This run uses the ASAP7 PDK with modified .lib files. The gates' delay, capacitance and power values were changed, so the results differ from those of the original ASAP7. The other PDK files (.lef, .gds, wire RC) are unchanged.

===== src/rtl/sr_pulse_gen_if.sv =====
// Button/latch-drive bundle for sr_pulse_gen.
// Optional: SR_CONFLICT_CNT_EN adds the conflict_cnt[7:0] signal.
interface sr_pulse_gen_if;
  logic       btn_s;
  logic       btn_r0;
  logic       btn_r1;
  logic       s_out;
  logic       r0_out;
  logic       r1_out;
  logic       busy;
`ifdef SR_CONFLICT_CNT_EN
  logic [7:0] conflict_cnt;

  modport master (
    output btn_s, btn_r0, btn_r1,
    input  s_out, r0_out, r1_out, busy, conflict_cnt
  );

  modport slave (
    input  btn_s, btn_r0, btn_r1,
    output s_out, r0_out, r1_out, busy, conflict_cnt
  );
`else
  modport master (
    output btn_s, btn_r0, btn_r1,
    input  s_out, r0_out, r1_out, busy
  );

  modport slave (
    input  btn_s, btn_r0, btn_r1,
    output s_out, r0_out, r1_out, busy
  );
`endif
endinterface


===== src/rtl/sr_pulse_gen.sv =====
// sr_pulse_gen: synchronise, debounce and edge-detect three push-buttons,
// then arbitrate the presses into registered one-cycle S/R0/R1 pulses with
// a guard cycle between pulses. Reset requests dominate a coincident set.
// Optional: SR_CONFLICT_CNT_EN adds a saturating count of dropped sets.
//
// state | meaning
// IDLE  | waiting for a pending request, arbitrates on this cycle
// SET_P | s_out high for this one cycle
// RST_P | r0_out and/or r1_out high for this one cycle
// GUARD | all outputs low for one cycle before re-arbitration
module sr_pulse_gen #(
  parameter int DB_CYCLES = 4,
  parameter int CNT_W     = 3
) (
  input  logic         clk,
  input  logic         reset,
  sr_pulse_gen_if.slave bus
);

  typedef enum logic [1:0] {
    IDLE  = 2'd0,
    SET_P = 2'd1,
    RST_P = 2'd2,
    GUARD = 2'd3
  } state_t;

  // Channel index: 0 = set, 1 = reset 0, 2 = reset 1.
  localparam logic [CNT_W-1:0] CNT_TC = CNT_W'(DB_CYCLES - 1);

  logic [2:0]            btn;
  logic [2:0]            sync1_q, sync1_d;
  logic [2:0]            sync2_q, sync2_d;
  logic [2:0]            stable_q, stable_d;
  logic [2:0]            stable_prev_q, stable_prev_d;
  logic [2:0][CNT_W-1:0] cnt_q, cnt_d;
  logic [2:0]            pend_q, pend_d;
  logic [2:0]            rise;
  logic [2:0]            clr;
  state_t                state_q, state_d;
  logic                  s_out_q, s_out_d;
  logic                  r0_out_q, r0_out_d;
  logic                  r1_out_q, r1_out_d;
`ifdef SR_CONFLICT_CNT_EN
  logic                  conflict_drop;
  logic [7:0]            conflict_cnt_q, conflict_cnt_d;
`endif

  assign btn = {bus.btn_r1, bus.btn_r0, bus.btn_s};

  // Synchroniser, debouncer and rising-edge detect for each channel.
  always_comb begin
    sync1_d       = btn;
    sync2_d       = sync1_q;
    stable_d      = stable_q;
    stable_prev_d = stable_q;
    cnt_d         = cnt_q;
    for (int i = 0; i < 3; i++) begin
      if (sync2_q[i] == stable_q[i]) begin
        cnt_d[i] = '0;
      end else if (cnt_q[i] == CNT_TC) begin
        stable_d[i] = sync2_q[i];
        cnt_d[i]    = '0;
      end else begin
        cnt_d[i] = cnt_q[i] + 1'b1;
      end
    end
    rise = stable_q & ~stable_prev_q;
  end

  // Arbitration FSM: next state, registered pulse outputs, pending clears.
  always_comb begin
    state_d  = state_q;
    s_out_d  = 1'b0;
    r0_out_d = 1'b0;
    r1_out_d = 1'b0;
    clr      = 3'b000;
`ifdef SR_CONFLICT_CNT_EN
    conflict_drop = 1'b0;
`endif
    case (state_q)
      IDLE: begin
        if (pend_q[1] | pend_q[2]) begin
          state_d  = RST_P;
          r0_out_d = pend_q[1];
          r1_out_d = pend_q[2];
          clr      = pend_q;
`ifdef SR_CONFLICT_CNT_EN
          conflict_drop = pend_q[0];
`endif
        end else if (pend_q[0]) begin
          state_d = SET_P;
          s_out_d = 1'b1;
          clr[0]  = 1'b1;
        end
      end
      SET_P:   state_d = GUARD;
      RST_P:   state_d = GUARD;
      GUARD:   state_d = IDLE;
      default: state_d = IDLE;
    endcase
    // A press detected on the same cycle as a clear is a new request.
    pend_d = (pend_q & ~clr) | rise;
  end

`ifdef SR_CONFLICT_CNT_EN
  // Saturating count of set requests dropped in favour of a reset.
  always_comb begin
    conflict_cnt_d = conflict_cnt_q;
    if (conflict_drop && (conflict_cnt_q != 8'hFF)) begin
      conflict_cnt_d = conflict_cnt_q + 8'd1;
    end
  end

  // Conflict counter register.
  always_ff @(posedge clk or posedge reset) begin
    if (reset) conflict_cnt_q <= '0;
    else       conflict_cnt_q <= conflict_cnt_d;
  end

  assign bus.conflict_cnt = conflict_cnt_q;
`endif

  // State, channel and output registers.
  always_ff @(posedge clk or posedge reset) begin
    if (reset) begin
      sync1_q       <= '0;
      sync2_q       <= '0;
      stable_q      <= '0;
      stable_prev_q <= '0;
      cnt_q         <= '0;
      pend_q        <= '0;
      state_q       <= IDLE;
      s_out_q       <= 1'b0;
      r0_out_q      <= 1'b0;
      r1_out_q      <= 1'b0;
    end else begin
      sync1_q       <= sync1_d;
      sync2_q       <= sync2_d;
      stable_q      <= stable_d;
      stable_prev_q <= stable_prev_d;
      cnt_q         <= cnt_d;
      pend_q        <= pend_d;
      state_q       <= state_d;
      s_out_q       <= s_out_d;
      r0_out_q      <= r0_out_d;
      r1_out_q      <= r1_out_d;
    end
  end

  assign bus.s_out  = s_out_q;
  assign bus.r0_out = r0_out_q;
  assign bus.r1_out = r1_out_q;
  assign bus.busy   = (state_q != IDLE);

endmodule


===== src/flat_wrapper.sv =====
// flat-port wrapper written by rule: the top's interface ports become plain ports
module sr_pulse_gen_flat 
#(
  parameter int DB_CYCLES = 4,
  parameter int CNT_W     = 3
)
  (clk, reset, bus_btn_s, bus_btn_r0, bus_btn_r1, bus_s_out, bus_r0_out, bus_r1_out, bus_busy);
  sr_pulse_gen_if bus_i ();
  input  logic clk;
  input  logic reset;
  input wire logic [$bits(bus_i.btn_s)-1:0] bus_btn_s;
  input wire logic [$bits(bus_i.btn_r0)-1:0] bus_btn_r0;
  input wire logic [$bits(bus_i.btn_r1)-1:0] bus_btn_r1;
  output wire logic [$bits(bus_i.s_out)-1:0] bus_s_out;
  output wire logic [$bits(bus_i.r0_out)-1:0] bus_r0_out;
  output wire logic [$bits(bus_i.r1_out)-1:0] bus_r1_out;
  output wire logic [$bits(bus_i.busy)-1:0] bus_busy;
  assign bus_i.btn_s = bus_btn_s;
  assign bus_i.btn_r0 = bus_btn_r0;
  assign bus_i.btn_r1 = bus_btn_r1;
  assign bus_s_out = bus_i.s_out;
  assign bus_r0_out = bus_i.r0_out;
  assign bus_r1_out = bus_i.r1_out;
  assign bus_busy = bus_i.busy;
  sr_pulse_gen #(.DB_CYCLES(DB_CYCLES), .CNT_W(CNT_W)) u_core (.clk(clk), .reset(reset), .bus(bus_i));
endmodule

===== config.mk =====
export PLATFORM = asap7
export DESIGN_NAME = sr_pulse_gen_flat
export DESIGN_NICKNAME = d
export VERILOG_FILES = /design/src/rtl/sr_pulse_gen_if.sv /design/src/rtl/sr_pulse_gen.sv /design/src/flat_wrapper.sv
export SDC_FILE = /design/constraint.sdc
export NUM_CORES = 1
export LEC_CHECK = 0
export ABC_AREA = 0
export BC_NLDM_LIB_FILES = /design/modified/asap7sc7p5t_AO_RVT_FF_nldm_211120.lib /design/modified/asap7sc7p5t_INVBUF_RVT_FF_nldm_220122.lib /design/modified/asap7sc7p5t_OA_RVT_FF_nldm_211120.lib /design/modified/asap7sc7p5t_SIMPLE_RVT_FF_nldm_211120.lib /design/modified/asap7sc7p5t_SEQ_RVT_FF_nldm_220123.lib
export BUFFER_PORTS_ARGS = -buffer_cell BUFx2_ASAP7_75t_R
export CAP_MARGIN = 0
export CORE_ASPECT_RATIO = 2
export CORE_UTILIZATION = 50
export CORNER = BC
export CTS_CLUSTER_DIAMETER = 40
export DETAILED_ROUTE_END_ITERATION = 7
export PLACE_DENSITY = 0.71
export RECOVER_POWER = 100
export SLEW_MARGIN = 10
export SYNTH_ARGS = -nofsm -noshare
export SYNTH_HDL_FRONTEND = slang
export SYNTH_SLANG_ARGS = --single-unit

===== constraint.sdc =====
# times in ps, capacitances in fF
create_clock -name clk -period 161 [get_ports clk]
set_clock_uncertainty 20 [all_clocks]
set_input_delay 32.2 -clock clk [delete_from_list [all_inputs] [get_ports clk]]
set_output_delay 32.2 -clock clk [all_outputs]
set_load 1 [all_outputs]

===== asap7_excerpts/config.mk =====
# Some lines of asap7/config.mk
# A value set with ?= is a default, which the design's own settings replace.
export DONT_USE_CELLS          = *x1p*_ASAP7* *xp*_ASAP7*
export DONT_USE_CELLS          += SDF* ICG*
export MIN_ROUTING_LAYER       ?= M2
export MIN_CLK_ROUTING_LAYER   ?= M4
export MAX_ROUTING_LAYER       ?= M7

===== asap7_excerpts/tech.lef =====
# Some lines of asap7/lef/asap7_tech_1x_201209.lef
LAYER M1
  TYPE ROUTING ;
  DIRECTION VERTICAL ;
  PITCH 0.036 ;
  WIDTH 0.018 ;
END M1
LAYER M2
  TYPE ROUTING ;
  DIRECTION HORIZONTAL ;
  WIDTH 0.018 ;
  PITCH 0.045 0.036 ;
END M2
LAYER M3
  TYPE ROUTING ;
  DIRECTION VERTICAL ;
  PITCH 0.036 ;
  WIDTH 0.018 ;
END M3
LAYER M4
  TYPE ROUTING ;
  DIRECTION HORIZONTAL ;
  PITCH 0.048 ;
  WIDTH 0.024 ;
END M4
LAYER M5
  TYPE ROUTING ;
  DIRECTION VERTICAL ;
  PITCH 0.048 ;
  WIDTH 0.024 ;
END M5
LAYER M6
  TYPE ROUTING ;
  DIRECTION HORIZONTAL ;
  PITCH 0.064 ;
  WIDTH 0.032 ;
END M6
LAYER M7
  TYPE ROUTING ;
  DIRECTION VERTICAL ;
  PITCH 0.064 ;
  WIDTH 0.032 ;
  TYPE ROUTING ;
  DIRECTION VERTICAL ;
END M7
# Some lines of asap7/lef/asap7sc7p5t_28_R_1x_220121a.lef
SITE asap7sc7p5t
  CLASS CORE ;
  SIZE 0.054 BY 0.270 ;
END asap7sc7p5t

===== asap7_excerpts/setRC.tcl =====
# Some lines of asap7/setRC.tcl
# Resistance in kohm and capacitance in fF, per um of wire. Final timing uses extracted values instead.
set_layer_rc -layer M2 -resistance 4.62311E-02 -capacitance 1.84542E-01
set_layer_rc -layer M3 -resistance 3.63251E-02 -capacitance 1.53955E-01
set_layer_rc -layer M4 -resistance 2.03083E-02 -capacitance 1.89434E-01
set_layer_rc -layer M5 -resistance 1.93005E-02 -capacitance 1.71593E-01
set_layer_rc -layer M6 -resistance 1.18619E-02 -capacitance 1.76146E-01
set_layer_rc -layer M7 -resistance 1.25311E-02 -capacitance 1.47030E-01
set_wire_rc -signal -resistance 3.23151E-02 -capacitance 1.73323E-01
set_wire_rc -clock -resistance 5.13971E-02 -capacitance 1.44549E-01

===== asap7_excerpts/modified/cells.lib =====
/* modified .lib: these are not the original PDK's values */
/* An excerpt, not the whole library; the values are the modified ones that the flow read. Cells:
   for some kinds of gate, the type with the most total area after synthesis of the first run. Some
   cells of the worst setup path after layout of the first run are included. Delay tables are given
   for some arcs of that path, cut to the rows and columns near its slews and loads. The other
   tables are samples, cut to their first index points. All files have the units and conditions of
   the first. Everything else is left out. */
/* /design/modified/asap7sc7p5t_AO_RVT_FF_nldm_211120.lib (modified) */
library (asap7sc7p5t_AO_RVT_FF_nldm_211120) {
  delay_model : table_lookup;
  capacitive_load_unit (1,ff);
  leakage_power_unit : "1pW";
  time_unit : "1ps";
  voltage_unit : "1V";
  nom_voltage : 0.77;
  lu_table_template (delay_template_7x7_x1) {
    variable_1 : input_net_transition;
    variable_2 : total_output_net_capacitance;
  }
  cell (AO22x1_ASAP7_75t_R) {
    area : 0.13122;
    leakage_power () {
      value : 33.7825;
    }
    pin (Y) {
      direction : output;
      function : "(A1 * A2) + (B1 * B2)";
      timing () {
        related_pin : "A1";
        timing_sense : positive_unate;
        timing_type : combinational;
        cell_rise (delay_template_7x7_x1) {
          index_1 ("5, 10, 20");
          index_2 ("0.72, 1.44");
          values ( \
            "9.15733, 10.6217", \
            "9.72474, 11.1872", \
            "10.7968, 12.2661" \
          );
        }
      }
    }
    pin (A1) {
      direction : input;
      capacitance : 0.452482;
    }
    pin (A2) {
      direction : input;
      capacitance : 0.491691;
    }
    pin (B1) {
      direction : input;
      capacitance : 0.47904;
    }
    pin (B2) {
      direction : input;
      capacitance : 0.508081;
    }
  }
}
/* /design/modified/asap7sc7p5t_INVBUF_RVT_FF_nldm_220122.lib (modified) */
library (asap7sc7p5t_INVBUF_RVT_FF_nldm_211120) {
  lu_table_template (delay_template_7x7_x1) {
    variable_1 : input_net_transition;
    variable_2 : total_output_net_capacitance;
  }
  cell (BUFx2_ASAP7_75t_R) {
    area : 0.0729;
    pin (Y) {
      direction : output;
      function : "A";
      timing () {
        related_pin : "A";
        timing_sense : positive_unate;
        timing_type : combinational;
        cell_rise (delay_template_7x7_x1) {
          index_1 ("5, 10, 20");
          index_2 ("1.44, 2.88, 5.76");
          values ( \
            "6.92982, 8.17873, 10.3933", \
            "7.7625, 9.00823, 11.2242", \
            "9.23816, 10.4761, 12.6864" \
          );
        }
      }
    }
    pin (A) {
      direction : input;
      capacitance : 0.496256;
    }
  }
  cell (INVx1_ASAP7_75t_R) {
    area : 0.04374;
    leakage_power () {
      value : 25.4406;
    }
    pin (Y) {
      direction : output;
      function : "!A";
    }
    pin (A) {
      direction : input;
      capacitance : 0.813622;
    }
  }
  cell (INVx4_ASAP7_75t_R) {
    area : 0.08748;
    pin (Y) {
      direction : output;
      function : "!A";
      timing () {
        related_pin : "A";
        timing_sense : negative_unate;
        timing_type : combinational;
        cell_rise (delay_template_7x7_x1) {
          index_1 ("5, 10, 20");
          index_2 ("2.88, 5.76");
          values ( \
            "3.52668, 4.92017", \
            "4.52486, 6.15004", \
            "5.94068, 8.06503" \
          );
        }
      }
    }
    pin (A) {
      direction : input;
      capacitance : 3.08603;
    }
  }
}
/* /design/modified/asap7sc7p5t_OA_RVT_FF_nldm_211120.lib (modified) */
library (asap7sc7p5t_OA_RVT_FF_nldm_211120) {
  lu_table_template (delay_template_7x7_x1) {
    variable_1 : input_net_transition;
    variable_2 : total_output_net_capacitance;
  }
  cell (OA211x2_ASAP7_75t_R) {
    area : 0.11664;
    leakage_power () {
      value : 86.7973;
    }
    pin (Y) {
      direction : output;
      function : "(A1 * B * C) + (A2 * B * C)";
      timing () {
        related_pin : "A1";
        timing_sense : positive_unate;
        timing_type : combinational;
        cell_rise (delay_template_7x7_x1) {
          index_1 ("5, 10, 20");
          index_2 ("1.44, 2.88, 5.76");
          values ( \
            "16.2616, 18.6845, 22.6864", \
            "17.4541, 19.7967, 23.8178", \
            "19.7502, 22.1496, 26.1556" \
          );
        }
      }
    }
    pin (A1) {
      direction : input;
      capacitance : 0.622341;
    }
    pin (A2) {
      direction : input;
      capacitance : 0.655982;
    }
    pin (B) {
      direction : input;
      capacitance : 0.50257;
    }
    pin (C) {
      direction : input;
      capacitance : 0.51435;
    }
  }
}
/* /design/modified/asap7sc7p5t_SIMPLE_RVT_FF_nldm_211120.lib (modified) */
library (asap7sc7p5t_SIMPLE_RVT_FF_nldm_250407) {
  lu_table_template (delay_template_7x7) {
    variable_1 : input_net_transition;
    variable_2 : total_output_net_capacitance;
  }
  power_lut_template (power_template_7x7) {
    variable_1 : input_transition_time;
    variable_2 : total_output_net_capacitance;
  }
  cell (AND2x2_ASAP7_75t_R) {
    area : 0.08748;
    cell_leakage_power : 68.5421;
    leakage_power () {
      value : 68.5421;
    }
    pin (Y) {
      direction : output;
      function : "(A * B)";
      timing () {
        related_pin : "A";
        timing_sense : positive_unate;
        timing_type : combinational;
        cell_fall (delay_template_7x7) {
          index_1 ("5, 10, 20");
          index_2 ("2.88, 5.76");
          values ( \
            "15.6815, 19.2099", \
            "17.2464, 20.779", \
            "20.3073, 23.8436" \
          );
        }
      }
      internal_power () {
        related_pin : "B";
        rise_power (power_template_7x7) {
          index_1 ("5, 10, 20");
          index_2 ("1.44, 2.88, 5.76");
          values ( \
            "0.802689, 0.829494, 0.855293", \
            "0.790551, 0.813981, 0.842391", \
            "0.775277, 0.789769, 0.8202" \
          );
        }
      }
    }
    pin (A) {
      direction : input;
      capacitance : 0.497664;
    }
    pin (B) {
      direction : input;
      capacitance : 0.50777;
    }
  }
  cell (NAND2x1_ASAP7_75t_R) {
    area : 0.08748;
    cell_leakage_power : 46.0044;
    leakage_power () {
      value : 46.0044;
    }
    pin (Y) {
      direction : output;
      function : "(!A) + (!B)";
      timing () {
        related_pin : "A";
        timing_sense : negative_unate;
        timing_type : combinational;
        cell_rise (delay_template_7x7) {
          index_1 ("5, 10");
          index_2 ("0.72, 1.44");
          values ( \
            "4.26522, 5.36646", \
            "5.16669, 6.27451" \
          );
        }
      }
    }
    pin (A) {
      direction : input;
      capacitance : 1.25162;
    }
    pin (B) {
      direction : input;
      capacitance : 1.25344;
    }
  }
  cell (NOR2x1_ASAP7_75t_R) {
    area : 0.08748;
    cell_leakage_power : 27.5237;
    leakage_power () {
      value : 27.5237;
    }
    pin (Y) {
      direction : output;
      function : "(!A * !B)";
      timing () {
        related_pin : "A";
        timing_sense : negative_unate;
        timing_type : combinational;
        cell_rise (delay_template_7x7) {
          index_1 ("5, 10");
          index_2 ("0.72, 1.44, 2.88");
          values ( \
            "5.21697, 6.66946, 9.51034", \
            "6.15405, 7.6529, 10.508" \
          );
        }
      }
    }
    pin (A) {
      direction : input;
      capacitance : 1.11123;
    }
    pin (B) {
      direction : input;
      capacitance : 1.12627;
    }
  }
  cell (OR2x4_ASAP7_75t_R) {
    area : 0.11664;
    cell_leakage_power : 158.425;
    leakage_power () {
      value : 158.425;
    }
    pin (Y) {
      direction : output;
      function : "(A) + (B)";
      timing () {
        related_pin : "A";
        timing_sense : positive_unate;
        timing_type : combinational;
        cell_rise (delay_template_7x7) {
          index_1 ("5, 10, 20");
          index_2 ("2.88, 5.76");
          values ( \
            "10.3977, 11.8496", \
            "11.2526, 12.7059", \
            "12.9687, 14.4206" \
          );
        }
      }
    }
    pin (A) {
      direction : input;
      capacitance : 0.481333;
    }
    pin (B) {
      direction : input;
      capacitance : 0.480415;
    }
  }
  cell (TIEHIx1_ASAP7_75t_R) {
    area : 0.04374;
    cell_leakage_power : 0.354587;
    leakage_power () {
      value : 0.354587;
    }
    pin (H) {
      direction : output;
      function : "1";
    }
  }
  cell (XOR2x2_ASAP7_75t_R) {
    area : 0.16038;
    cell_leakage_power : 127.753;
    leakage_power () {
      value : 127.753;
    }
    pin (Y) {
      direction : output;
      function : "(A * !B) + (!A * B)";
      timing () {
        related_pin : "A";
        timing_sense : non_unate;
        timing_type : combinational;
        cell_rise (delay_template_7x7) {
          index_1 ("5, 10, 20");
          index_2 ("1.44, 2.88");
          values ( \
            "11.9702, 13.3098", \
            "12.7305, 14.0723", \
            "14.0529, 15.3958" \
          );
        }
      }
      internal_power () {
        related_pin : "B";
        rise_power (power_template_7x7) {
          index_1 ("5, 10");
          index_2 ("1.44, 2.88");
          values ( \
            "1.22081, 1.23356", \
            "1.20925, 1.22458" \
          );
        }
      }
    }
    pin (A) {
      direction : input;
      capacitance : 1.12528;
    }
    pin (B) {
      direction : input;
      capacitance : 1.22237;
    }
  }
}
/* /design/modified/asap7sc7p5t_SEQ_RVT_FF_nldm_220123.lib (modified) */
library (asap7sc7p5t_SEQ_RVT_FF_nldm_220123) {
  lu_table_template (delay_template_7x7) {
    variable_1 : input_net_transition;
    variable_2 : total_output_net_capacitance;
  }
  power_lut_template (passive_power_template_7x1) {
    variable_1 : input_transition_time;
  }
  cell (DFFASRHQNx1_ASAP7_75t_R) {
    area : 0.37908;
    leakage_power () {
      value : 116.309;
    }
    pin (QN) {
      direction : output;
      function : "IQN";
      timing () {
        related_pin : "CLK";
        timing_sense : non_unate;
        timing_type : rising_edge;
        cell_fall (delay_template_7x7) {
          index_1 ("10, 20, 40");
          index_2 ("0.72, 1.44");
          values ( \
            "25.116, 27.7054", \
            "26.9655, 29.5508", \
            "29.7046, 32.2877" \
          );
        }
      }
    }
    pin (CLK) {
      direction : input;
      capacitance : 0.578625;
      internal_power () {
        when : "(!D * !RESETN * !SETN * !QN)";
        rise_power (passive_power_template_7x1) {
          index_1 ("5, 10");
          values ( \
            "0.384675, 0.379109" \
          );
        }
      }
    }
    pin (D) {
      direction : input;
      capacitance : 0.716943;
    }
    pin (RESETN) {
      direction : input;
      capacitance : 0.923345;
    }
    pin (SETN) {
      direction : input;
      capacitance : 1.33913;
    }
    ff (IQN,IQNN) {
      clear : "!SETN";
      clocked_on : "CLK";
      next_state : "!D";
      preset : "!RESETN";
    }
  }
}

# results with the modified .lib
# --- Word level (Yosys, flattened, before mapping) ---
# Cells that the tools add are included.
totals:
  wordCells: 61
  output_inout_bits: 4
  ff_bits: 29
  inputBits: 5
op_classes:
  n_addsub: 3
  n_mux: 19
  reduce_logical: 6
  eq_ne: 10
  n_bitwise: 9
op_table:
  columns: ["op", "n"]
  rows:
  - ["3-bit 2-to-1 mux", 7]
  - ["3-bit by 1-bit adder with 3-bit output (second input constant)", 3]
  - ["3-bit by 2-bit equality test with 1-bit output (second input constant)", 3]
  - ["1-bit 2-to-1 mux", 8]
  - ["3-bit bitwise AND", 2]
  - ["2-bit 2-to-1 mux", 3]
  - ["3-bit inverter", 2]
  - ["2-bit one-hot mux with 3 select lines", 1]
  - ["2-bit AND reduction", 3]
  - ["2-bit equality test (second input constant)", 2]
  - ["1-bit equality test", 3]
  - ["3-bit by 1-bit != test with 1-bit output (second input constant)", 1]
  - ["1-bit inverter", 3]
  - ["3-bit bitwise OR", 1]
  - ["2-bit by 1-bit equality test with 1-bit output (second input constant)", 1]
  - ["2-bit zero test", 1]
  - ["2-bit nonzero test", 1]
  - ["2-bit OR reduction", 1]
  - ["1-bit bitwise OR", 1]

# --- Longest topological paths before layout ---
# Gate-level depths: netlist of the first run.
depth:
  word_depth: 6
  depth_mapped: 3
  mapped_depth_nobuf: 3

# --- Worst setup path after synthesis of the first run ---
# No wires, ideal clock.
synth_timing:
  path_type: "register to output"
  startpoint: "register u_core.state_q[0]"
  endpoint: "output bus_busy"
  required_ps: 108.8
  arrival_time_ps: 47.2
  path_stages_with_launch: 3
  path_buffers: 0
  slack_ps: 61.6
  path_cell_list: "DFFASRHQNx1 -> AND2x4 -> INVx4"
synth_between:
  elab_chain_len: 1
synth_rtl:
  columns: ["item", "line_no", "source"]
  rows:
  - ["from (decl)", "sr_pulse_gen.sv:39", "state_t state_q, state_d;"]
  - ["from (signal assigned)", "sr_pulse_gen.sv:143", "state_q <= state_d;"]
  - ["2-bit nonzero test", "sr_pulse_gen.sv:153", "assign bus.busy = (state_q != IDLE);"]
  - ["to (decl)", "flat_wrapper.sv:17", "output wire logic [$bits(bus_i.busy)-1:0] bus_busy;"]
# Every way passes these cells.

# --- Final worst setup path of the first run ---
# Same ends and word-level chain as after synthesis.

# --- Cells and area after synthesis of the first run, for the excerpt's cell types ---
synth_cells_by_type:
  columns: ["cell", "n", "area_um2"]
  rows:
  - ["DFFASRHQNx1", 29, 10.993]
  - ["XOR2x2", 6, 0.962]
  - ["AND2x2", 9, 0.787]
  - ["INVx1", 16, 0.700]
  - ["AO22x1", 3, 0.394]
  - ["NAND2x1", 4, 0.350]
  - ["NOR2x1", 4, 0.350]
  - ["OA211x2", 3, 0.350]
  - ["OR2x4", 1, 0.117]
  - ["INVx4", 1, 0.087]
  - ["TIEHIx1", 1, 0.044]
  - ["other types (4)", 9, 0.962]
  - ["all cells", 86, 16.096]

# --- Worst setup path after layout of the first run, arc by arc ---
# Loads are pin plus wire capacitance. Wire resistance can move a delay away from a plain table lookup.
layout_path_start:
  path_type: "register to output"
  launch_clock_arrival_ps: 18.5
layout_path_arcs:
  columns: ["cell", "pins", "edge_in_out", "input_wire_delay_ps", "in_slew_ps", "fanout", "output_load_fF", "cell_delay_ps"]
  rows:
  - ["DFFASRHQNx1", "CLK to QN", "rise to fall", 0.0, 11.4, 2, 1.11, 26.8]
  - ["AND2x2", "A to Y", "fall to fall", 0.1, 11.1, 4, 4.85, 19.7]
  - ["INVx4", "A to Y", "fall to rise", 0.6, 15.2, 6, 4.02, 5.8]
  - ["BUFx2", "A to Y", "rise to rise", 0.5, 7.8, 1, 1.21, 7.2]
layout_path_end:
  arrival_time_ps: 79.2
  required_ps: 108.8
  slack_ps: 29.6

# results with the modified .lib
==> impl_metrics.json, run 1 <==
{
  "dp_cells": 181,
  "drive_gt1_share_pct": 34.53,
  "rrSetupSlack_ps": 66,
  "ys_seq_area_share_pct": 68.30,
  "clock-sinks": 29,
  "internal_power_w": 0.0006873,
  "rows": 29,
  "drtPass1Iterations": 3,
  "period_needed_ps": 131.4,
  "synth.area.top_cells": "DFFASRHQNx1 68%, XOR2x2 6.0%, AND2x2 4.9%",
  "ys_seq_elements": 29,
  "htree_levels": 2,
  "hold_path_class": "register to register",
  "synth_cell_types": 15,
  "diodes": 0,
  "drv_slew": 0,
  "clk_pin_slew_ps": 11,
  "worst_pin_slew_ps": 56.58,
  "syn-mean-instance-area_um2": 0.1872,
  "grt.total_usage_pct": 5.105,
  "cp_cell_sequence": "AND2x2, INVx4, BUFx2",
  "min_to": "u_core.sync2_q[0]$_DFF_PP0_",
  "yosys.area.top_type": "DFFASRHQNx1",
  "ctsResizeCount": 0,
  "rsz0062_at_grt": "false",
  "num-fill-cells": 167,
  "netSwitchingPower_w": 0.0002758,
  "hold_path.startpoint": "u_core.sync1_q[0]$_DFF_PP0_",
  "r2r-start": "u_core.state_q[0]$_DFFE_PP0P_",
  "grt_pass1_wl_um": 363,
  "hpwl_um": 152.8,
  "p_leak_nw": 5.964,
  "power.density_nw_per_um2": 45970,
  "fmax_mhz": 7608,
  "max-vdd-ir-drop_v": 0.01023,
  "wl_per_cell_um": 1.051,
  "syn_area_um2": 16.10,
  "status": "finished, final reports clean",
  "synthCells": 86,
  "maxCapViolations": 0,
  "finalSetupViolCount": 0,
  "routed_wl_um": 207,
  "cts_tree": "built",
  "post-route-period-util_pct": 81.64,
  "ant_nets": 0,
  "required_ps": 109,
  "startpoint_type": "register",
  "cts_root_buf": "BUFx2",
  "yosysTopAreaCellShare_pct": 68.30,
  "io_pins": 9,
  "crit_slowest_cell": "DFFASRHQNx1",
  "via_count": 864,
  "synth_warnings": 1,
  "critPathTopFamily": "flip-flops",
  "drt_iter0_markers": 8,
  "die_x_um": 6.012,
  "core-area_um2": 30.87,
  "cp_max_fo": 6,
  "grt_max_degree": 28,
  "clkLatencyLatePin_ps": 18,
  "final_cells": 197,
  "dieArea_um2": 60.26,
  "pwr-share-clk_pct": 18.6,
  "total_power_w": 0.0009632,
  "worstPathArrival_ps": 79,
  "r2r_end": "u_core.state_q[0]$_DFFE_PP0P_",
  "worst-path-buf-inv": 2,
  "final_nets": 144,
  "endpoint_kind": "primary output",
  "layout_setup_ws_ps": 29.56,
  "die_h_um": 10.02,
  "slew_headroom_pct": 82.32,
  "worst_r2r_path_depth": 3,
  "fin_setup_tns_ps": 0,
  "cpPeakStageDelay_ps": 27,
  "p_comb_share_pct": 30.3,
  "clockBufferDepth": 2,
  "syn_to_final_growth_pct": 30.17,
  "gr-total-overflow": 0,
  "cts_made_buffers": 5,
  "dp_slack_ps": 53.13,
  "hold_viol_final": 0,
  "seqPwrFrac_pct": 51.2,
  "place.gp.congestion": 0.4984,
  "switching_share_pct": 28.64,
  "place.port_buffers": 8,
  "start_util_pct": 52.15,
  "grt_pass1_vias": 851,
  "whs_path_depth": 1,
  "viasPerCell": 4.386,
  "crit_type": "register to primary output",
  "drcViolationCount": 0
}
## sequential cells by signal, indices dropped and copies added, names as in the netlist, 2 cells and up
| register | flops |
|---|---|
| u_core.stable_prev_q | 3 |
| u_core.cnt_q | 9 |
| u_core.state_q | 2 |
| u_core.sync2_q | 3 |
| u_core.sync1_q | 3 |
| u_core.pend_q | 3 |
| u_core.stable_prev_d | 3 |
## metrics by stage
step,instance area (um^2),utilization [%],hold WS (ps)
2_1_floorplan,17.32,-,0.4918
3_3_place_gp,19.68,63.77,0.8439
3_5_place_dp,19.68,63.77,1.299
4_1_cts,21.02,68.12,0.5383
5_1_grt,20.95,67.88,1.523
6_report,20.95,67.88,0.02188
## worst max path at each step
stage	from	endpoint	slack [ps]	cells past startpoint
final	u_core.state_q[0]$_DFFE_PP0P_	bus_busy	30	3
after global routing	u_core.state_q[0]$_DFFE_PP0P_	bus_busy	26	3
after CTS	u_core.state_q[0]$_DFFE_PP0P_	bus_busy	32	3
after detailed placement	u_core.state_q[0]$_DFFE_PP0P_	bus_busy	53	3
after global placement	u_core.state_q[0]$_DFFE_PP0P_	bus_busy	54	3
after floorplan	u_core.state_q[0]$_DFFE_PP0P_	bus_busy	62	2
## repair_timing
action	in CTS	in global routing
hold buffers	9	0
endpoints found under the hold margin	6	0
setup buffers	0	0
setup endpoints to repair	0	0
## power by group through the flow
stage / combinational (W) / clock (W) / sequential, W
after floorplan: 0.000261 / 0 / 0.000492
after global placement: 0.000288 / 0 / 0.000498
after detailed placement: 0.000290 / 0 / 0.000501
after CTS: 0.000297 / 0.000182 / 0.000495
after global routing: 0.000303 / 0.000190 / 0.000499
final: 0.000292 / 0.000179 / 0.000493
## cells in the final DEF, fill, tap and decap left out
master and n:
OA211x2 3, BUFx3 1, TIEHIx1 29, BUFx2 23, DFFASRHQNx1 29, INVx4 1, AND2x2 10, BUFx12 1
AND3x1 3, AOI21x1 3, OA21x2 2, NOR2x1 4, NAND2x1 4, OR2x4 1, AO22x1 3, XOR2x2 6
INVx1 16
## cell type report
cell class | count | area (um^2) | area share, %
sequential | 29 | 10.99 | 52.47
multi-input combinational | 39 | 4.214 | 20.11
tap | 58 | 1.691 | 8.072
timing repair buffer | 18 | 1.312 | 6.263
tie | 29 | 1.268 | 6.054
inverter | 17 | 0.7873 | 3.758
clock buffer | 7 | 0.6853 | 3.271
## worst register-to-register path, stage delays in order, from the launching register on
cell and delay [ps]:
DFFASRHQNx1 27, AND2x2 20, INVx4 6, OA21x2 14
## cell families after synthesis
group           synth area share (%)
flops                          68.30
simple gates                   12.50
xor+xnor                       5.978
buf+inv                        4.891
compound gates                 8.062
other cells                   0.2717
## cells in the mapped netlist
cell,instances
NOR2x1,4
DFFASRHQNx1,29
AND3x1,3
INVx1,16
AND2x4,1
INVx4,1
OA211x2,3
OA21x2,2
TIEHIx1,1
AO22x1,3
OR2x4,1
AOI21x1,3
AND2x2,9
NAND2x1,4
XOR2x2,6
## layer usage
metal	part of all wire, %	track usage (%)	vias up	wire, um
M6	0	0	0	0
M5	4.3	3.289	0	9
M2	30	8.187	484	62
M1	-	-	335	-
M4	7.2	2.668	11	15
M7	0	0	-	0
M3	58	10.82	34	120
(Power assumes the default switching activity.)
==> inputs of run 2 (changes only) <==
==> constraint.sdc (replaced) <==
# times in ps, capacitances in fF
create_clock -name clk -period 140 [get_ports clk]
set_clock_uncertainty 20 [all_clocks]
set_input_delay 28 -clock clk [delete_from_list [all_inputs] [get_ports clk]]
set_output_delay 28 -clock clk [all_outputs]
set_load 1 [all_outputs]
# results with the modified .lib
==> run 2 against run 1 <==
Net effect:
- wire length shrank 4.8%
- sequential cell count is the same
- critical endpoint unchanged
- die area is the same
==> impl_metrics.json, run 2 (synthesis results as in run 1) <==
{
  "die_x_um": 6.012,
  "grt.total_usage_pct": 4.784,
  "clock-sinks": 29,
  "required_ps": 92,
  "dp_slack_ps": 36.00,
  "grt_max_degree": 23,
  "grt_pass1_vias": 890,
  "dieArea_um2": 60.26,
  "final_nets": 146,
  "gr-total-overflow": 0,
  "cp_max_fo": 6,
  "htree_levels": 2,
  "layout_setup_ws_ps": 12.77,
  "clkLatencyLatePin_ps": 19,
  "routed_wl_um": 197,
  "max-vdd-ir-drop_v": 0.01185,
  "wl_m2_um": 58,
  "hold_path_class": "register to register",
  "endpoint_kind": "primary output",
  "period_needed_ps": 127.2,
  "clockBufferDepth": 2,
  "place.port_buffers": 8,
  "viasPerCell": 4.310,
  "ant_nets": 0,
  "post-cts-setup-buffers": 0,
  "hold_viol_final": 0,
  "power.density_nw_per_um2": 51720,
  "largest_reg_flops": 9,
  "route.top_layer_used": "M5",
  "crit_type": "register to primary output",
  "grt_pass1_wl_um": 343,
  "worstPathArrival_ps": 79,
  "post-route-period-util_pct": 90.88,
  "drv_slew": 0,
  "dr_wl_m3_um": 114,
  "wl_m4_um": 15,
  "final_cell_mix": "29 x DFFASRHQNx1, 29 x TIEHIx1, 25 x BUFx2",
  "syn_to_final_growth_pct": 30.71,
  "rsz0062_at_grt": "false",
  "drcViolationCount": 0,
  "fin_setup_tns_ps": 0,
  "num-fill-cells": 161,
  "place.gp.congestion": 0.5034,
  "ctsResizeCount": 0,
  "drt_iter0_markers": 28,
  "fmax_mhz": 7860,
  "drtPass1Iterations": 2,
  "die_h_um": 10.02,
  "via_count": 862,
  "rows": 29,
  "cts_root_buf": "BUFx2",
  "start_util_pct": 52.15,
  "slew_headroom_pct": 85.78,
  "worst_pin_slew_ps": 45.50,
  "hpwl_um": 147.5,
  "largest_register": "u_core.cnt_q",
  "io_pins": 9,
  "finalSetupViolCount": 0,
  "core-area_um2": 30.87,
  "p_leak_nw": 5.955,
  "startpoint_type": "register",
  "hold_buffers": 11,
  "diodes": 0,
  "cts_tree": "built",
  "clk_pin_slew_ps": 11,
  "maxCapViolations": 0,
  "cts_made_buffers": 5,
  "wl_per_cell_um": 0.9850,
  "drive_gt1_share_pct": 35.92,
  "status": "finished, final reports clean"
}
[run 2: path summary, 6_finish.rpt]
path / cells past startpoint / startpoint / endpoint / slack [ps]
max in group asynchronous: 4 / reset / u_core.state_q[0]$_DFFE_PP0P_ / 61
hold reg to reg: 1 / u_core.sync1_q[0]$_DFF_PP0_ / u_core.sync2_q[0]$_DFF_PP0_ / 1
hold / removal: 1 / u_core.sync1_q[0]$_DFF_PP0_ / u_core.sync2_q[0]$_DFF_PP0_ / 1
min in group asynchronous: 3 / reset / u_core.cnt_q[8]$_DFF_PP0_ / 2
setup / recovery: 3 / u_core.state_q[1]$_DFFE_PP0P_ / bus_busy / 13
setup reg to reg: 3 / u_core.state_q[0]$_DFFE_PP0P_ / u_core.state_q[1]$_DFFE_PP0P_ / 45
[run 2: layout make-up]
type | instances | area, um^2 | area share, %
inverter | 17 | 0.7873 | 3.742
timing repair buffer | 20 | 1.458 | 6.930
tie | 29 | 1.268 | 6.029
sequential | 29 | 10.99 | 52.25
tap | 58 | 1.691 | 8.039
multi-input combinational | 39 | 4.214 | 20.03
clock buffer | 8 | 0.6269 | 2.980
[run 2: power breakdown]
group / switching, W / internal, W
clock network: 0.000105 / 0.0000809
logic: 0.000128 / 0.000208
registers: 0.0000830 / 0.000483
[run 2: per-layer routing]
layer,vias up,global-route usage (%)
M1,340,-
M2,482,7.495
M3,28,10.30
M4,12,2.379
M5,0,3.149
M6,0,0
M7,-,0
[run 2: stage by stage]
| stage | utilization (%) | total power [W] | instance area [um^2] | cells | hold WS, ps |
|---|---|---|---|---|---|
| CTS | 68.59 | 0.001102 | 21.17 | 200 | 1.461 |
| global route | 68.16 | 0.001121 | 21.04 | 200 | 1.525 |
| floorplan | - | 0.0008655 | 17.32 | 114 | 0.4918 |
| finish | 68.16 | 0.001088 | 21.04 | 200 | 1.243 |
| detailed placement | 63.96 | 0.0009107 | 19.74 | 181 | 0.7473 |
| global placement | 63.96 | 0.0009040 | 19.74 | 181 | 0.8317 |
[run 2: worst max-delay path, stage by stage (launching register included)]
cell and delay (ps):
DFFASRHQNx1 27, AND2x2 20, INVx4 5, BUFx2 7
==> inputs of run 3 (changes only) <==
--- a/config.mk
+++ b/config.mk
@@ -9,12 +9,14 @@
 export BC_NLDM_LIB_FILES = /design/modified/asap7sc7p5t_AO_RVT_FF_nldm_211120.lib /design/modified/asap7sc7p5t_INVBUF_RVT_FF_nldm_220122.lib /design/modified/asap7sc7p5t_OA_RVT_FF_nldm_211120.lib /design/modified/asap7sc7p5t_SIMPLE_RVT_FF_nldm_211120.lib /design/modified/asap7sc7p5t_SEQ_RVT_FF_nldm_220123.lib
 export BUFFER_PORTS_ARGS = -buffer_cell BUFx2_ASAP7_75t_R
 export CAP_MARGIN = 0
+export CELL_PAD_IN_SITES_DETAIL_PLACEMENT = 1
+export CELL_PAD_IN_SITES_GLOBAL_PLACEMENT = 1
 export CORE_ASPECT_RATIO = 2
-export CORE_UTILIZATION = 50
+export CORE_UTILIZATION = 49
 export CORNER = BC
 export CTS_CLUSTER_DIAMETER = 40
 export DETAILED_ROUTE_END_ITERATION = 7
-export PLACE_DENSITY = 0.71
+export PLACE_DENSITY = 0.8
 export RECOVER_POWER = 100
 export SLEW_MARGIN = 10
 export SYNTH_ARGS = -nofsm -noshare
# results with the modified .lib
==> run 3 against run 2 <==
Net effect:
- sequential share of layout area increased by 0.22 points
- maximum frequency increased by 0.53%
- combinational power barely moved
- the flow now finishes with violations (hold timing)
- first-iteration DRC count decreased by 32%
- die area up 1.5%
- clock-buffer cell count is 1 lower
- highest routed layer unchanged
- critical path depth is the same
- non-clock buffer count is 2 lower
- core utilization fell by 1.2 points
- final area shrank 0.42%
- global-route usage grew 0.61 points
- via count increased by 1.9%
==> impl_metrics.json, run 3 (synthesis results as in run 1) <==
{
  "routed_wl_um": 226,
  "clock-sinks": 29,
  "wl_per_cell_um": 1.147,
  "worst-path-buf-inv": 2,
  "crit_slowest_cell": "DFFASRHQNx1",
  "htree_levels": 2,
  "dr_wl_m3_um": 133,
  "cts_root_buf": "BUFx2",
  "place.gp.congestion": 0.5113,
  "grt_pass1_vias": 945,
  "period_needed_ps": 126.6,
  "io_pins": 9,
  "rsz0062_at_grt": "false",
  "worstPathArrival_ps": 79,
  "violations": "hold timing",
  "core-area_um2": 31.29,
  "drt_iter0_markers": 19,
  "endpoint_kind": "primary output",
  "drtPass1Iterations": 2,
  "slew_headroom_pct": 82.82,
  "diodes": 0,
  "hpwl_um": 166.9,
  "clk_pin_slew_ps": 12,
  "final_nets": 144,
  "design_area_um2": 20.95,
  "ctsResizeCount": 0,
  "post-cts-setup-buffers": 0,
  "cpPeakStageDelay_ps": 27,
  "fin_util_pct": 66.96,
  "wl_m2_um": 67,
  "cts_tree": "built",
  "fin_setup_tns_ps": 0,
  "clockBufferDepth": 2,
  "drcViolationCount": 0,
  "gr-total-overflow": 0,
  "startpoint_type": "register",
  "drv_slew": 0,
  "hold_viol_final": 1,
  "start_util_pct": 51.44,
  "grt_max_degree": 30,
  "cp_cell_sequence": "AND2x2, INVx4, BUFx2",
  "dieArea_um2": 61.15,
  "die_h_um": 10.10,
  "placedInstanceArea_um2": 19.68,
  "largest_register": "u_core.cnt_q",
  "drive_gt1_share_pct": 34.53,
  "crit_type": "register to primary output",
  "final_cell_mix": "29 x DFFASRHQNx1, 29 x TIEHIx1, 23 x BUFx2",
  "worst_pin_slew_ps": 54.99,
  "total_power_w": 0.001111,
  "cp_max_fo": 6,
  "power.density_nw_per_um2": 53040,
  "hold_buffers": 9,
  "hold_path_class": "register to register",
  "critPathTopFamily": "flip-flops",
  "required_ps": 92,
  "wl_m4_um": 15,
  "syn_to_final_growth_pct": 30.17,
  "viasPerCell": 4.457,
  "p_leak_nw": 5.964,
  "grt.total_usage_pct": 5.396,
  "ant_nets": 0,
  "maxCapViolations": 0,
  "via_count": 878,
  "fmax_mhz": 7902,
  "grt_pass1_wl_um": 389,
  "finalSetupViolCount": 0,
  "status": "finished with violations",
  "largest_reg_flops": 9,
  "cts_made_buffers": 5,
  "rows": 29,
  "clkLatencyLatePin_ps": 19,
  "layout_setup_ws_ps": 13.45,
  "whs_ps": -0.02257,
  "max-vdd-ir-drop_v": 0.01191,
  "post-route-period-util_pct": 90.40,
  "place.port_buffers": 8,
  "die_x_um": 6.052,
  "dp_slack_ps": 36.29
}
## run 3: cell types whose count changed in the layout (fill, tap and decap cells not counted)
cell    delta
BUFx2      -2
BUFx3      -2
BUFx12     +1
## run 3: cell type report
class / instances / area [um^2]
tie: 29 / 1.268
timing repair buffer: 18 / 1.312
sequential: 29 / 10.99
tap: 58 / 1.691
inverter: 17 / 0.7873
fill: 232 / 10.34
multi-input combinational: 39 / 4.214
clock buffer: 7 / 0.6853
## run 3: power breakdown
part	switching, W	internal (W)
clock	0.000104	0.000100
sequential	0.0000854	0.000483
combinational	0.000131	0.000208
total	0.000321	0.000791
## run 3: metrics by stage
| step | hold slack [ps] | cells |
|---|---|---|
| floorplan | 0.4918 | 114 |
| global placement | 0.6853 | 181 |
| detailed placement | 1.031 | 181 |
| CTS | 0.2850 | 197 |
| global route | 1.040 | 197 |
| finish | -0.02257 | 197 |
## run 3: worst paths after layout
| kind | startpoint | to | slack [ps] | depth (start not counted) |
|---|---|---|---|---|
| max | u_core.state_q[0]$_DFFE_PP0P_ | bus_busy | 13 | 3 |
| min reg2reg | u_core.sync1_q[2]$_DFF_PP0_ | u_core.sync2_q[2]$_DFF_PP0_ | -0.02 | 1 |
| max in group asynchronous | reset | u_core.stable_prev_q[0]$_DFF_PP0_ | 81 | 3 |
| min in group asynchronous | reset | u_core.sync1_q[1]$_DFF_PP0_ | 6 | 3 |
| max reg2reg | u_core.cnt_q[6]$_DFF_PP0_ | u_core.stable_prev_d[2]$_DFFE_PP0P_ | 44 | 3 |
| min | u_core.sync1_q[2]$_DFF_PP0_ | u_core.sync2_q[2]$_DFF_PP0_ | -0.02 | 1 |
## run 3: metal layers
layer  part of all wire, %  vias up  track usage [%]
M5                     4.4        0            3.183
M1                       -      335                -
M2                      30      499            8.585
M6                       0        0                0
M4                     6.6       12            2.221
M3                      59       32            12.21
M7                       0        -                0
